[src/rtl/fetcher_pkg.sv]
// rtl/fetcher_pkg.sv - shared constants, cache geometry helpers and fetch FSM states
package fetcher_pkg;
  localparam int DATA_WIDTH = 32;
  localparam logic TRUE = 1'b1;
  localparam logic FALSE = 1'b0;
  localparam logic [DATA_WIDTH-1:0] ZERO_DATA = '0;
  localparam int ICACHE_LINES_DEFAULT = 64;

  // Word-addressed, direct-mapped: pc[1:0] never reaches the index or tag.
  function automatic int icache_index_w(input int lines);
    return $clog2(lines);
  endfunction

  function automatic int icache_tag_w(input int lines);
    return DATA_WIDTH - $clog2(lines) - 2;
  endfunction

  typedef enum logic [1:0] {IDLE, WAIT_MEM, HOLD} state_t;
endpackage

[src/rtl/fetcher_icache.sv]
// rtl/fetcher_icache.sv - direct-mapped instruction cache, combinational lookup, one write port
module fetcher_icache
  import fetcher_pkg::*;
#(
  parameter int LINES = ICACHE_LINES_DEFAULT
) (
  input  logic                  clk,
  input  logic                  rst,
  input  logic [DATA_WIDTH-1:0] rd_addr,
  output logic                  hit,
  output logic [DATA_WIDTH-1:0] rd_data,
  input  logic                  wr_en,
  input  logic [DATA_WIDTH-1:0] wr_addr,
  input  logic [DATA_WIDTH-1:0] wr_data
);
  localparam int IW = icache_index_w(LINES);
  localparam int TW = icache_tag_w(LINES);

  logic [LINES-1:0]      valid;
  logic [TW-1:0]         tags [LINES];
  logic [DATA_WIDTH-1:0] data [LINES];

  logic [IW-1:0] rd_idx;
  logic [IW-1:0] wr_idx;
  logic [TW-1:0] rd_tag;
  logic [TW-1:0] wr_tag;

  assign rd_idx = rd_addr[IW+1:2];
  assign rd_tag = rd_addr[DATA_WIDTH-1:IW+2];
  assign wr_idx = wr_addr[IW+1:2];
  assign wr_tag = wr_addr[DATA_WIDTH-1:IW+2];

  always_comb begin
    hit     = valid[rd_idx] && (tags[rd_idx] == rd_tag);
    rd_data = data[rd_idx];
  end

  always_ff @(posedge clk or posedge rst) begin
    if (rst) begin
      valid <= '0;
    end else if (wr_en) begin
      valid[wr_idx] <= TRUE;
    end
  end

  // Only the valid bits need clearing; tag/data contents are don't-care until valid.
  always_ff @(posedge clk) begin
    if (wr_en) begin
      tags[wr_idx] <= wr_tag;
      data[wr_idx] <= wr_data;
    end
  end
endmodule

[src/rtl/fetcher.sv]
// rtl/fetcher.sv - instruction fetcher with optional icache (enabled by macro FETCHER_ICACHE_EN)
module fetcher
  import fetcher_pkg::*;
#(
  parameter int ICACHE_LINES = ICACHE_LINES_DEFAULT
) (
  input  logic                  clk,
  input  logic                  rst,
  input  logic                  rdy,
  output logic                  out_mem_ce,
  output logic [DATA_WIDTH-1:0] out_mem_addr,
  input  logic                  in_mem_ce,
  input  logic [DATA_WIDTH-1:0] in_mem_data,
  input  logic                  in_queue_full,
  output logic                  out_inst_valid,
  output logic [DATA_WIDTH-1:0] out_inst,
  output logic [DATA_WIDTH-1:0] out_pc,
  input  logic                  in_rob_misbranch,
  input  logic [DATA_WIDTH-1:0] in_rob_newpc
);
  state_t                state;
  logic [DATA_WIDTH-1:0] pc;
  logic [DATA_WIDTH-1:0] held_inst;
  logic                  hit;
  logic [DATA_WIDTH-1:0] hit_data;
  logic                  fill_en;

  // A response landing together with a misbranch still fills the cache; only delivery is dropped.
  assign fill_en = rdy && (state == WAIT_MEM) && in_mem_ce;

`ifdef FETCHER_ICACHE_EN
  fetcher_icache #(
    .LINES(ICACHE_LINES)
  ) u_icache (
    .clk    (clk),
    .rst    (rst),
    .rd_addr(pc),
    .hit    (hit),
    .rd_data(hit_data),
    .wr_en  (fill_en),
    .wr_addr(pc),
    .wr_data(in_mem_data)
  );
`else
  assign hit      = FALSE;
  assign hit_data = ZERO_DATA;
`endif

  always_ff @(posedge clk or posedge rst) begin
    if (rst) begin
      state          <= IDLE;
      pc             <= ZERO_DATA;
      held_inst      <= ZERO_DATA;
      out_mem_ce     <= FALSE;
      out_mem_addr   <= ZERO_DATA;
      out_inst_valid <= FALSE;
      out_inst       <= ZERO_DATA;
      out_pc         <= ZERO_DATA;
    end else if (rdy) begin
      out_mem_ce     <= FALSE;
      out_inst_valid <= FALSE;
      if (in_rob_misbranch) begin
        pc    <= in_rob_newpc;
        state <= IDLE;
      end else begin
        case (state)
          IDLE: begin
            if (!in_queue_full) begin
              if (hit) begin
                out_inst_valid <= TRUE;
                out_inst       <= hit_data;
                out_pc         <= pc;
                pc             <= pc + 32'd4;
              end else begin
                out_mem_ce   <= TRUE;
                out_mem_addr <= pc;
                state        <= WAIT_MEM;
              end
            end
          end
          WAIT_MEM: begin
            if (in_mem_ce) begin
              if (!in_queue_full) begin
                out_inst_valid <= TRUE;
                out_inst       <= in_mem_data;
                out_pc         <= pc;
                pc             <= pc + 32'd4;
                state          <= IDLE;
              end else begin
                held_inst <= in_mem_data;
                state     <= HOLD;
              end
            end
          end
          HOLD: begin
            if (!in_queue_full) begin
              out_inst_valid <= TRUE;
              out_inst       <= held_inst;
              out_pc         <= pc;
              pc             <= pc + 32'd4;
              state          <= IDLE;
            end
          end
          default: state <= IDLE;
        endcase
      end
    end
  end
endmodule

[config.mk]
export PLATFORM = asap7
export DESIGN_NAME = fetcher
export DESIGN_NICKNAME = d
export VERILOG_FILES = /design/src/rtl/fetcher_pkg.sv /design/src/rtl/fetcher_icache.sv /design/src/rtl/fetcher.sv
export SDC_FILE = /design/constraint.sdc
export NUM_CORES = 1
export LEC_CHECK = 0
export ABC_AREA = 1
export CORE_AREA = 1 1 19 19.2
export CORNER = TC
export DETAILED_ROUTE_END_ITERATION = 10
export DIE_AREA = 0 0 20 20.2
export DONT_BUFFER_PORTS = 1
export MAX_ROUTING_LAYER = M5
export PLACE_DENSITY = 0.62
export SLEW_MARGIN = 20
export SYNTH_ARGS = -nofsm -noshare
export SYNTH_HDL_FRONTEND = slang
export SYNTH_HIERARCHICAL = 1
export SYNTH_MINIMUM_KEEP_SIZE = 0
export SYNTH_SLANG_ARGS = --single-unit
[constraint.sdc]
# times in ps, capacitances in fF
create_clock -name clk -period 600 [get_ports clk]
set_input_delay 120 -clock clk [delete_from_list [all_inputs] [get_ports clk]]
set_output_delay 120 -clock clk [all_outputs]
set_load 1 [all_outputs]
==> metrics, run 1 <==
run status finished clean; hold_buf cts 0; P_leak 78.2 nW; Area Growth Syn to Fin 10.4%; critical setup path kind reg2reg; row count 67; Max VDD drop 2.42 mV; Die ar. 404 um^2; top_reg_cell synth DFFASRHQNx1; total CTS buffers 17; DP Wirelength 1800 um; drt pass-1 iters 3; number of global-route vias before repair 7348; share of layout cells above drive strength 1 0.0743; H-tree depth 4; Design Power 1.13 mW; Root Buffer BUFx4; Routed M4 length 282 um; CTS Sinks 164; Post-CTS Setup Inserts 0; vias 7949; TritonCTS clock tree built; DRC viols 0; Ports 168; Slew Limit Headroom 0.191; GPL Wtd Cong 0.591; Clk Latency, worst-skew pair 86 ps; Initial Utilization 0.392; DIE HEIGHT 20.2 um; setup TNS 0 ps; R2R setup slack 175 ps; n_diodes 0; GR Overflow Total 0; #FFs+latches synth 164; clock skew 5.95 ps; CP required 676 ps; R2R depth 9; worst hold start in_mem_data[27]; reg-to-reg startpoint state[0]$_DFFE_PP0P_; GRT Resource Usage Total 0.101; period utilisation layout 0.708; Max Slew Vio Count 0; M2 WL 979 um; Yosys warning count 32; Final nets 1120; hold depth 1; Mapped Cells 905; min Tclk post-route 425 ps; Max Root-Sink Buffers 2; synthesized area 127 um^2; max-cap violations 0; PostCTS Resize Cnt 0; Total Routed Length 2540 um; Core ar. 324 um^2; Hold Path Class in2reg; most common cell after layout, fill and taps aside NOR2x1; CP endpoint kind flip-flop; Mean Syn Cell Area 0.140 um^2; Max Fclk 2350 MHz; share of synthesized flip-flops with an asynchronous set or reset 1.00; Reg clk slew, reported paths 19 ps; post-route ant nets 0; count of different cell masters after synthesis 30; IO buf count 0; Final Hold Viols 0; drt wl/cell 2.12 um; die width 20 um; RSZ-0062 raised after global routing no; register area share after synthesis 0.489; first-pass GRT wire length 3990 um; Routed M3 length 1160 um; CP Launch Type flip-flop; PwrDens 8060 nW/um^2; Worst Max-Slew Pin Slew 259 ps; Setup violations, final 0; Hold Path End held_inst[27]$_DFFE_PP0P_; Vias/cell 6.64; most frequent cells in the layout NOR2x1 (187), DFFASRHQNx1 (164), TIEHIx1 (164), AO21x1 (151), INVx1 (143); CP max FO 30; Worst Path Arrival 501 ps; Critical R2R Capture pc[12]$_DFFE_PP0P_; drt initial violations 178; largest net degree at the start of global routing 76
synth_stat cells, types with 4 or more instances:
| library cell | instances | share of area |
|---|---|---|
| AO21x1 | 151 | 0.10 |
| OA21x2 | 4 | 0.0032 |
| NOR2x2 | 4 | 0.0046 |
| INVx1 | 144 | 0.050 |
| AO21x2 | 8 | 0.0064 |
| BUFx6f | 9 | 0.010 |
| OR2x2 | 8 | 0.0055 |
| AOI21x1 | 18 | 0.017 |
| OAI21x1 | 48 | 0.044 |
| INVx2 | 4 | 0.0018 |
| NAND2x1 | 64 | 0.044 |
| BUFx2 | 25 | 0.014 |
| DFFASRHQNx1 | 164 | 0.49 |
| NOR2x1 | 187 | 0.13 |
| BUFx3 | 6 | 0.0041 |
| NAND3x1 | 4 | 0.0051 |
| AOI211x1 | 33 | 0.045 |
| BUFx4f | 4 | 0.0037 |
worst max path at each step:
stage	startpoint	end	slack, ps	cells after the start
floorplan	rst	held_inst[0]$_DFFE_PP0P_	34	1
global placement	in_rob_misbranch	pc[12]$_DFFE_PP0P_	170	9
detailed placement	in_rob_misbranch	pc[12]$_DFFE_PP0P_	164	9
CTS	state[0]$_DFFE_PP0P_	pc[12]$_DFFE_PP0P_	189	9
global route	state[0]$_DFFE_PP0P_	pc[12]$_DFFE_PP0P_	152	9
finish	state[0]$_DFFE_PP0P_	pc[12]$_DFFE_PP0P_	175	9
area by class of cell:
type                    instances  area, um^2
clock buffers                  21        4.02
clock inverters                11        1.72
fillers                      1657         184
inverters                     149        6.65
multi-input cells             546        53.8
flip-flops and latches        164        62.2
well taps                     134        3.91
tie cells                     164        7.17
repair buffers                  8       0.816
where the power goes:
group,switching [mW],internal [mW]
Sequential,0.0801,0.455
Clock,0.136,0.148
Combinational,0.174,0.138
Total,0.390,0.740
worst max-delay path: stages (launching register included):
cell,delay (ps)
DFFASRHQNx1,80
NOR2x1,33
AOI21x1,20
INVx2,14
NOR2x2,57
INVx2,88
AOI21x1,42
INVx1,23
NAND2x1,18
OAI21x1,13
metal layers:
metal | part of all wire | up-vias | GRT usage
M1 | - | 2969 | -
M2 | 0.39 | 4452 | 0.176
M3 | 0.46 | 432 | 0.146
M4 | 0.11 | 96 | 0.0374
M5 | 0.044 | 0 | 0.0247
M6 | 0 | 0 | -
M7 | 0 | - | -
flip-flops by register name, summed over array words and instances, names as in the netlist:
signal	count
out_inst	32
pc	32
out_mem_ce	1
held_inst	32
state	2
out_pc	32
out_inst_valid	1
out_mem_addr	32
cells by family after synthesis:
logic type,synth area share
AO/OA/AOI/OAI,0.222
AND/OR/NAND/NOR,0.198
XOR/XNOR,0.00379
buffers and inverters,0.0865
other,0.000344
flip-flops,0.489
stage by stage:
| stage | util | area (um^2) | setup WS [ps] | instances | hold WS (ps) |
|---|---|---|---|---|---|
| final | 0.433 | 140 | 175 | 1197 | 36.6 |
| after global routing | 0.433 | 140 | 152 | 1197 | 29.8 |
| after CTS | 0.433 | 140 | 189 | 1197 | 33.4 |
| after detailed placement | 0.415 | 135 | 164 | 1165 | 69.6 |
| after global placement | 0.415 | 135 | 170 | 1165 | 68.8 |
| after floorplan | - | 134 | 33.7 | 1068 | 64.9 |
Note: power is estimated with default switching activity, not from simulation.
==> inputs of run 2 (changes only) <==
Clock period 600 ps to 424 ps, I/O delays scaled along.
==> run 2 against run 1 <==
  * Combinational power grew 44%
  * Clock power grew 42%
  * Sequential share of layout area shrank 1.2 points
  * Cell area grew 2.7%
  * Critical path type unchanged
  * Cell count grew 4.4%
  * Critical path depth shrank 2
  * Largest power group unchanged
  * Via count grew 2.0%
  * Wire length grew 1.1%
  * Power grew 43%
  * Sequential power grew 42%
  * Fmax grew 36%
  * Register-to-register slack lost 63 ps
==> metrics, run 2 (synthesized netlist as in run 1, its figures left out) <==
most common cell after layout, fill and taps aside NOR2x1; Die ar. 404 um^2 (unchanged); dpl ws 117 ps (-46.9 ps); Setup violations, final 0 (unchanged); first-pass GRT wire length 4010 um (+0.58%); total CTS buffers 17 (unchanged); CP endpoint kind flip-flop; min Tclk post-route 312 ps (-113 ps); share of layout cells above drive strength 1 0.118 (+0.0440); DRC viols 0 (unchanged); die width 20 um (unchanged); run status finished clean; R2R depth 7 (-2); Max Root-Sink Buffers 2 (unchanged); drt wl/cell 2.05 um (-3.1%); Initial Utilization 0.392 (unchanged); Sequential Power Share 0.470 (-0.003); reg-to-reg startpoint state[0]$_DFFE_PP0P_; fill count 1685 (+1.7%); RSZ-0062 raised after global routing no; crit-path max cell delay 82 ps (-7 ps); GR Overflow Total 0 (unchanged); Ports 168 (unchanged); Root Buffer BUFx4; flip-flop and latch area 62.2 um^2 (unchanged); combinational share of power 0.279 (+0.003); Critical Path Stages 7 (-2); Hold Path End pc[29]$_DFFE_PP0P_; Total Routed Length 2570 um (+1.1%); setup TNS 0 ps (unchanged); Final Hold Viols 0 (unchanged); period utilisation layout 0.735 (+0.0274); PwrDens 11200 nW/um^2 (+39%); IO buf count 0 (unchanged); clock network fraction of total power 0.250 (about the same); Buf/Inv on CP 2 (-1); PostCTS Resize Cnt 0 (unchanged); TritonCTS clock tree built; DP Wirelength 1820 um (+1.1%); GRT Resource Usage Total 0.103 (+0.00145); max-cap violations 0 (unchanged); CP required 490 ps (-187 ps); Sw Ratio 0.333 (-0.0117); Max Slew Vio Count 0 (unchanged); Vias/cell 6.49 (-2.3%); vias 8109 (+2.0%); DIE HEIGHT 20.2 um (unchanged); Net Switching 0.537 mW (+38%); Worst path slowest cell DFFASRHQNx1; CP Launch Type flip-flop; critical setup path kind reg2reg; GPL Wtd Cong 0.611 (+3.4%); internal power 1.08 mW (+45%); CTS Sinks 164 (unchanged); Design Power 1.61 mW (+43%); PnR worst setup slack 112 ps (-63.0 ps); Worst Path Arrival 377 ps (-124 ps); R2R setup slack 112 ps (-63 ps); Final nets 1174 (+4.8%); Final Util 0.444 (+0.0116); Critical R2R Capture out_inst[24]$_DFFE_PP0P_; worst hold start in_rob_newpc[29]; Worst Max-Slew Pin Slew 263 ps (+4.44 ps); P_leak 83.2 nW (+6.4%); Reg clk slew, reported paths 17 ps (-2 ps); CP max FO 33 (+10%); Crit path max-delay family flip-flops; multi-input gate area in the final layout 53.8 um^2 (unchanged); post-route ant nets 0 (unchanged); row count 67 (unchanged); clock skew 6.61 ps (+0.659 ps); Core ar. 324 um^2 (unchanged); n_diodes 0 (unchanged); Clk Latency, worst-skew pair 87 ps (about the same); drt pass-1 iters 4 (+1); hold depth 2 (+1); Slew Limit Headroom 0.177 (-0.0139); H-tree depth 4 (unchanged); Max Fclk 3210 MHz (+36%); Hold Path Class in2reg; most frequent cells in the layout NOR2x1 (187), DFFASRHQNx1 (164), TIEHIx1 (164), AO21x1 (151), INVx1 (143); largest net degree at the start of global routing 86 (+13%); drt initial violations 134 (-25%); number of global-route vias before repair 7499 (+2.1%); Area Growth Syn to Fin 13.4%; crit-path cells XOR2x2, OAI21x1, NOR2x2, INVx3, BUFx6f, AOI211x1, AO21x1; Max VDD drop 2.74 mV (+13%)
-- run 2: cell types whose count changed in the layout (fill, tap and decap cells not counted), sizes merged --
cell	before	now
INV	157	154
CKINVDC	3	0
BUF	29	88
-- run 2: worst max path at each step --
| stage | from | to |
|---|---|---|
| final | state[0]$_DFFE_PP0P_ | out_inst[24]$_DFFE_PP0P_ |
| after global routing | state[0]$_DFFE_PP0P_ | out_inst[22]$_DFFE_PP0P_ |
| after detailed placement | state[0]$_DFFE_PP0P_ | out_inst[11]$_DFFE_PP0P_ |
| after floorplan | rst | held_inst[0]$_DFFE_PP0P_ |
| after CTS | state[0]$_DFFE_PP0P_ | out_inst[11]$_DFFE_PP0P_ |
| after global placement | state[0]$_DFFE_PP0P_ | out_inst[29]$_DFFE_PP0P_ |
-- run 2: power by group through the flow --
| stage | combinational (mW) | clock [mW] | sequential [mW] |
|---|---|---|---|
| after floorplan | 0.403 | 0 | 0.756 |
| after global placement | 0.443 | 0 | 0.768 |
| after detailed placement | 0.446 | 0 | 0.769 |
| after CTS | 0.454 | 0.410 | 0.760 |
| after global routing | 0.484 | 0.424 | 0.769 |
| final | 0.450 | 0.404 | 0.758 |
-- run 2: routing by layer --
layer  vias up  track usage  routed length (um)
M3         416        0.147                1160
M5           0       0.0268                 116
M7           -            -                   0
M2        4509        0.182                1030
M6           0            -                   0
M1        3076            -                   -
M4         108       0.0335                 260
-- run 2: stage by stage --
stage / hold slack (ps) / area (um^2) / instances
after floorplan: 64.9 / 134 / 1068
after global routing: 0.349 / 144 / 1250
final: 8.31 / 144 / 1250
after detailed placement: 69.7 / 135 / 1170
after global placement: 69.7 / 135 / 1170
after CTS: 0.00775 / 143 / 1239
-- run 2: layout make-up --
cell class	instances	area share
Sequential cell	164	0.432
Multi-Input combinational cell	546	0.374
Tie cell	164	0.0498
Inverter	149	0.0463
Timing Repair Buffer	62	0.0355
Clock buffer	26	0.0328
Tap cell	134	0.0271
Clock inverter	5	0.00314
-- run 2: what timing repair did --
action / 4_1_cts / 5_1_grt
setup buffers: 0 / 0
setup endpoints to repair: 0 / 0
hold endpoints to repair: 38 / 21
hold buffers: 38 / 11
==> inputs of run 3 (changes only) <==
Settings changed: ABC_AREA 1 to 0, CORE_AREA 1 1 19 19.2 to 1 1 18.5 18.7, DIE_AREA 0 0 20 20.2 to 0 0 19.5 19.7, PLACE_DENSITY 0.62 to 0.64.
Clock period 424 ps to 280 ps, I/O delays scaled along.
==> run 3 against run 2 <==
  * The run now ends with setup timing unresolved
  * Combinational power rose by 60%
  * Register-to-register slack lost 120 ps
  * Sequential share of layout area shrank 1.8 points
  * Wire length up 8.6%
  * First-iteration DRC count is 45% higher
  * Via count is 8.1% higher
  * Cell area up 4.3%
  * Worst hold slack worse by 2.1 ps
  * Synthesized cell count shrank 7.6%
  * Clock-buffer cell count decreased by 4
  * Critical path type unchanged
  * Critical endpoint is now pc[14]$_DFFE_PP0P_
  * Highest routed layer unchanged
==> metrics, run 3 <==
run status finished, violations left; failing checks setup timing; GPL Wtd Cong 0.589 (-3.5%); Worst Max-Slew Pin Slew 184 ps (-79.4 ps); Die ar. 384 um^2 (-4.9%); Max Root-Sink Buffers 2 (unchanged); Max Slew Vio Count 0 (unchanged); Worst Path Arrival 369 ps (-9 ps); Critical R2R Capture pc[14]$_DFFE_PP0P_; Min Hold Slack 6.24 ps (-2.08 ps); PnR worst setup slack -10.8 ps (-123 ps); clock network fraction of total power 0.256 (+0.006); min Tclk post-route 291 ps (-21.1 ps); R2R depth 6 (-1); Worst path most repeated cell AO22x1; CP endpoint kind flip-flop; reg-to-reg startpoint pc[3]$_DFFE_PP0P_; vias 8763 (+8.1%); DIE HEIGHT 19.7 um (-2.5%); Synth area leaders DFFASRHQNx1 (52%), NAND2x1 (10%), OA21x2 (9.0%), INVx1 (4.9%), AO21x1 (3.9%); critical setup path kind reg2reg; Mapped Cells 836 (-7.6%); combinational share of power 0.297 (+0.018); RSZ-0062 raised after global routing yes; first-pass GRT wire length 4370 um (+9.0%); top-count cell post-synth DFFASRHQNx1; n_diodes 0 (unchanged); Worst path slowest cell DFFASRHQNx1; synth cell count leaders DFFASRHQNx1 (164), NAND2x1 (141), INVx1 (134), OA21x2 (106), BUFx2 (57); share of synthesized flip-flops with an asynchronous set or reset 1.00 (unchanged); max-cap violations 0 (unchanged); Final nets 1222 (+4.1%); GRT Resource Usage Total 0.117 (+0.0147); PwrDens 16200 nW/um^2 (+44%); Final Hold Viols 0 (unchanged); top_reg_cell synth DFFASRHQNx1; total CTS buffers 17 (unchanged); GR Overflow Total 0 (unchanged); DP Wirelength 1910 um (+5.2%); CP required 358 ps (-132 ps); internal power 1.66 mW (+54%); Clk Latency, worst-skew pair 86 ps (-2 ps); area leader, netlist DFFASRHQNx1; R2R setup slack -11 ps (-123 ps); #FFs+latches synth 164 (unchanged); Vias/cell 6.77 (+4.3%); Hold Path Class in2reg; Total Routed Length 2790 um (+8.6%); CTS Sinks 164 (unchanged); Root Buffer BUFx4; dpl ws -15.5 ps (-132 ps); CP max FO 4 (-88%); Net Switching 0.772 mW (+44%); Final Util 0.491 (+0.0465); TritonCTS clock tree built; Yosys warning count 32 (unchanged); Core ar. 306 um^2 (-5.6%); Slew Limit Headroom 0.425 (+0.248); Routed M4 length 275 um (+5.8%); drt pass-1 iters 3 (-1); register area share after synthesis 0.515 (+0.0256); Worst Setup SP pc[3]$_DFFE_PP0P_; Max VDD drop 4.51 mV (+65%); CP Launch Type flip-flop; Sw Ratio 0.318 (-0.0153); M2 WL 1110 um (+8.3%); Sequential Power Share 0.448 (-0.022); P_leak 109 nW (+31%); IO buf count 0 (unchanged); DRC viols 0 (unchanged); count of different cell masters after synthesis 31 (+3.3%); Worst Setup EP pc[14]$_DFFE_PP0P_; clock skew 6.12 ps (-0.486 ps); Mean Syn Cell Area 0.144 um^2 (+2.9%); Routed M3 length 1290 um (+11%); most frequent cells in the layout DFFASRHQNx1 (164), TIEHIx1 (164), NAND2x1 (141), INVx1 (131), BUFx2 (112); crit-path max cell delay 62 ps (-20 ps); row count 65 (-3.0%); post-route ant nets 0 (unchanged); Reg clk slew, reported paths 18 ps (about the same); period utilisation layout 1.04 (+0.303); drt initial violations 194 (+45%); Setup violations, final 12 (+12); share of layout cells above drive strength 1 0.340 (+0.222); crit-path cells OR4x1, BUFx3, OR5x1, OR3x1, AO22x1, AO22x1; largest net degree at the start of global routing 65 (-24%); number of global-route vias before repair 8045 (+7.3%); die width 19.5 um (-2.5%); Max Fclk 3440 MHz (+7.2%); top-area cell type share of the netlist area 0.515 (+0.0256); Area Growth Syn to Fin 24.4%; Initial Utilization 0.394 (+0.00268); synthesized area 121 um^2 (-5.0%); drt wl/cell 2.15 um (+4.8%); H-tree depth 4 (unchanged); Ports 168 (unchanged)
==> run 3: layout make-up <==
cell class / instances / area [um^2]
Timing Repair Buffer: 193 / 16.8
Tie cell: 164 / 7.17
Multi-Input combinational cell: 478 / 48.6
Clock inverter: 10 / 1.46
Inverter: 134 / 5.93
Fill cell: 1572 / 156
Clock buffer: 22 / 4.23
Tap cell: 130 / 3.79
Sequential cell: 164 / 62.2
==> run 3: cells by family (layout without fill, tap and decap cells) <==
family,count (synthesis),count (layout),synth area share
AO/OA/AOI/OAI,262,262,0.238
buffers and inverters,194,359,0.0861
flip-flops,164,164,0.515
other,1,164,0.000362
AND/OR/NAND/NOR,215,216,0.161
==> run 3: worst min-delay path by stage <==
stage,start,end,slack (ps),depth (start not counted)
global route,in_rob_newpc[2],pc[2]$_DFFE_PP0P_,0.4,2
finish,in_rob_newpc[12],pc[12]$_DFFE_PP0P_,6,4
global placement,rst,out_pc[4]$_DFFE_PP0P_,62,1
floorplan,in_rob_newpc[26],pc[26]$_DFFE_PP0P_,60,2
CTS,in_mem_data[1],out_inst[1]$_DFFE_PP0P_,0.6,2
detailed placement,in_rob_newpc[26],pc[26]$_DFFE_PP0P_,62,2
==> run 3: power by group through the flow <==
stage	Clock [mW]	Combinational (mW)	Sequential, mW
2_1_floorplan	0	0.558	1.11
3_3_place_gp	0	0.676	1.10
3_5_place_dp	0	0.680	1.10
4_1_cts	0.632	0.725	1.09
5_1_grt	0.651	0.769	1.10
6_report	0.621	0.721	1.09
==> run 3: worst max-delay path, delay by kind of cell, from the launching register on <==
family / cells / cell delay [ps]
AO/OA/AOI/OAI: 2 / 51
buffers and inverters: 1 / 26
flip-flops: 1 / 62
AND/OR/NAND/NOR: 3 / 144
==> run 3: timing repair <==
action	4_1_cts	5_1_grt
setup buffers	9	4
pin swaps	11	17
gates resized for setup	8	14
gates cloned	1	1
hold buffers	107	4
endpoints found under the hold margin	140	4
endpoints found under the setup margin	51	74
==> run 3: layer usage <==
| layer | up-vias | GRT usage | part of all wire |
|---|---|---|---|
| M1 | 3235 | - | - |
| M2 | 4909 | 0.209 | 0.40 |
| M3 | 529 | 0.174 | 0.46 |
| M4 | 90 | 0.0331 | 0.099 |
| M5 | 0 | 0.0267 | 0.040 |
| M6 | 0 | - | 0 |
| M7 | - | - | 0 |
==> run 3: through the flow <==
step | std cells | area [um^2] | power (mW) | setup TNS, ps
floorplan | 999 | 128 | 1.67 | -378
global placement | 1137 | 134 | 1.78 | -40.0
detailed placement | 1137 | 134 | 1.78 | -82.0
CTS | 1286 | 149 | 2.45 | -70.1
global route | 1295 | 150 | 2.52 | -150
finish | 1295 | 150 | 2.43 | -65.7
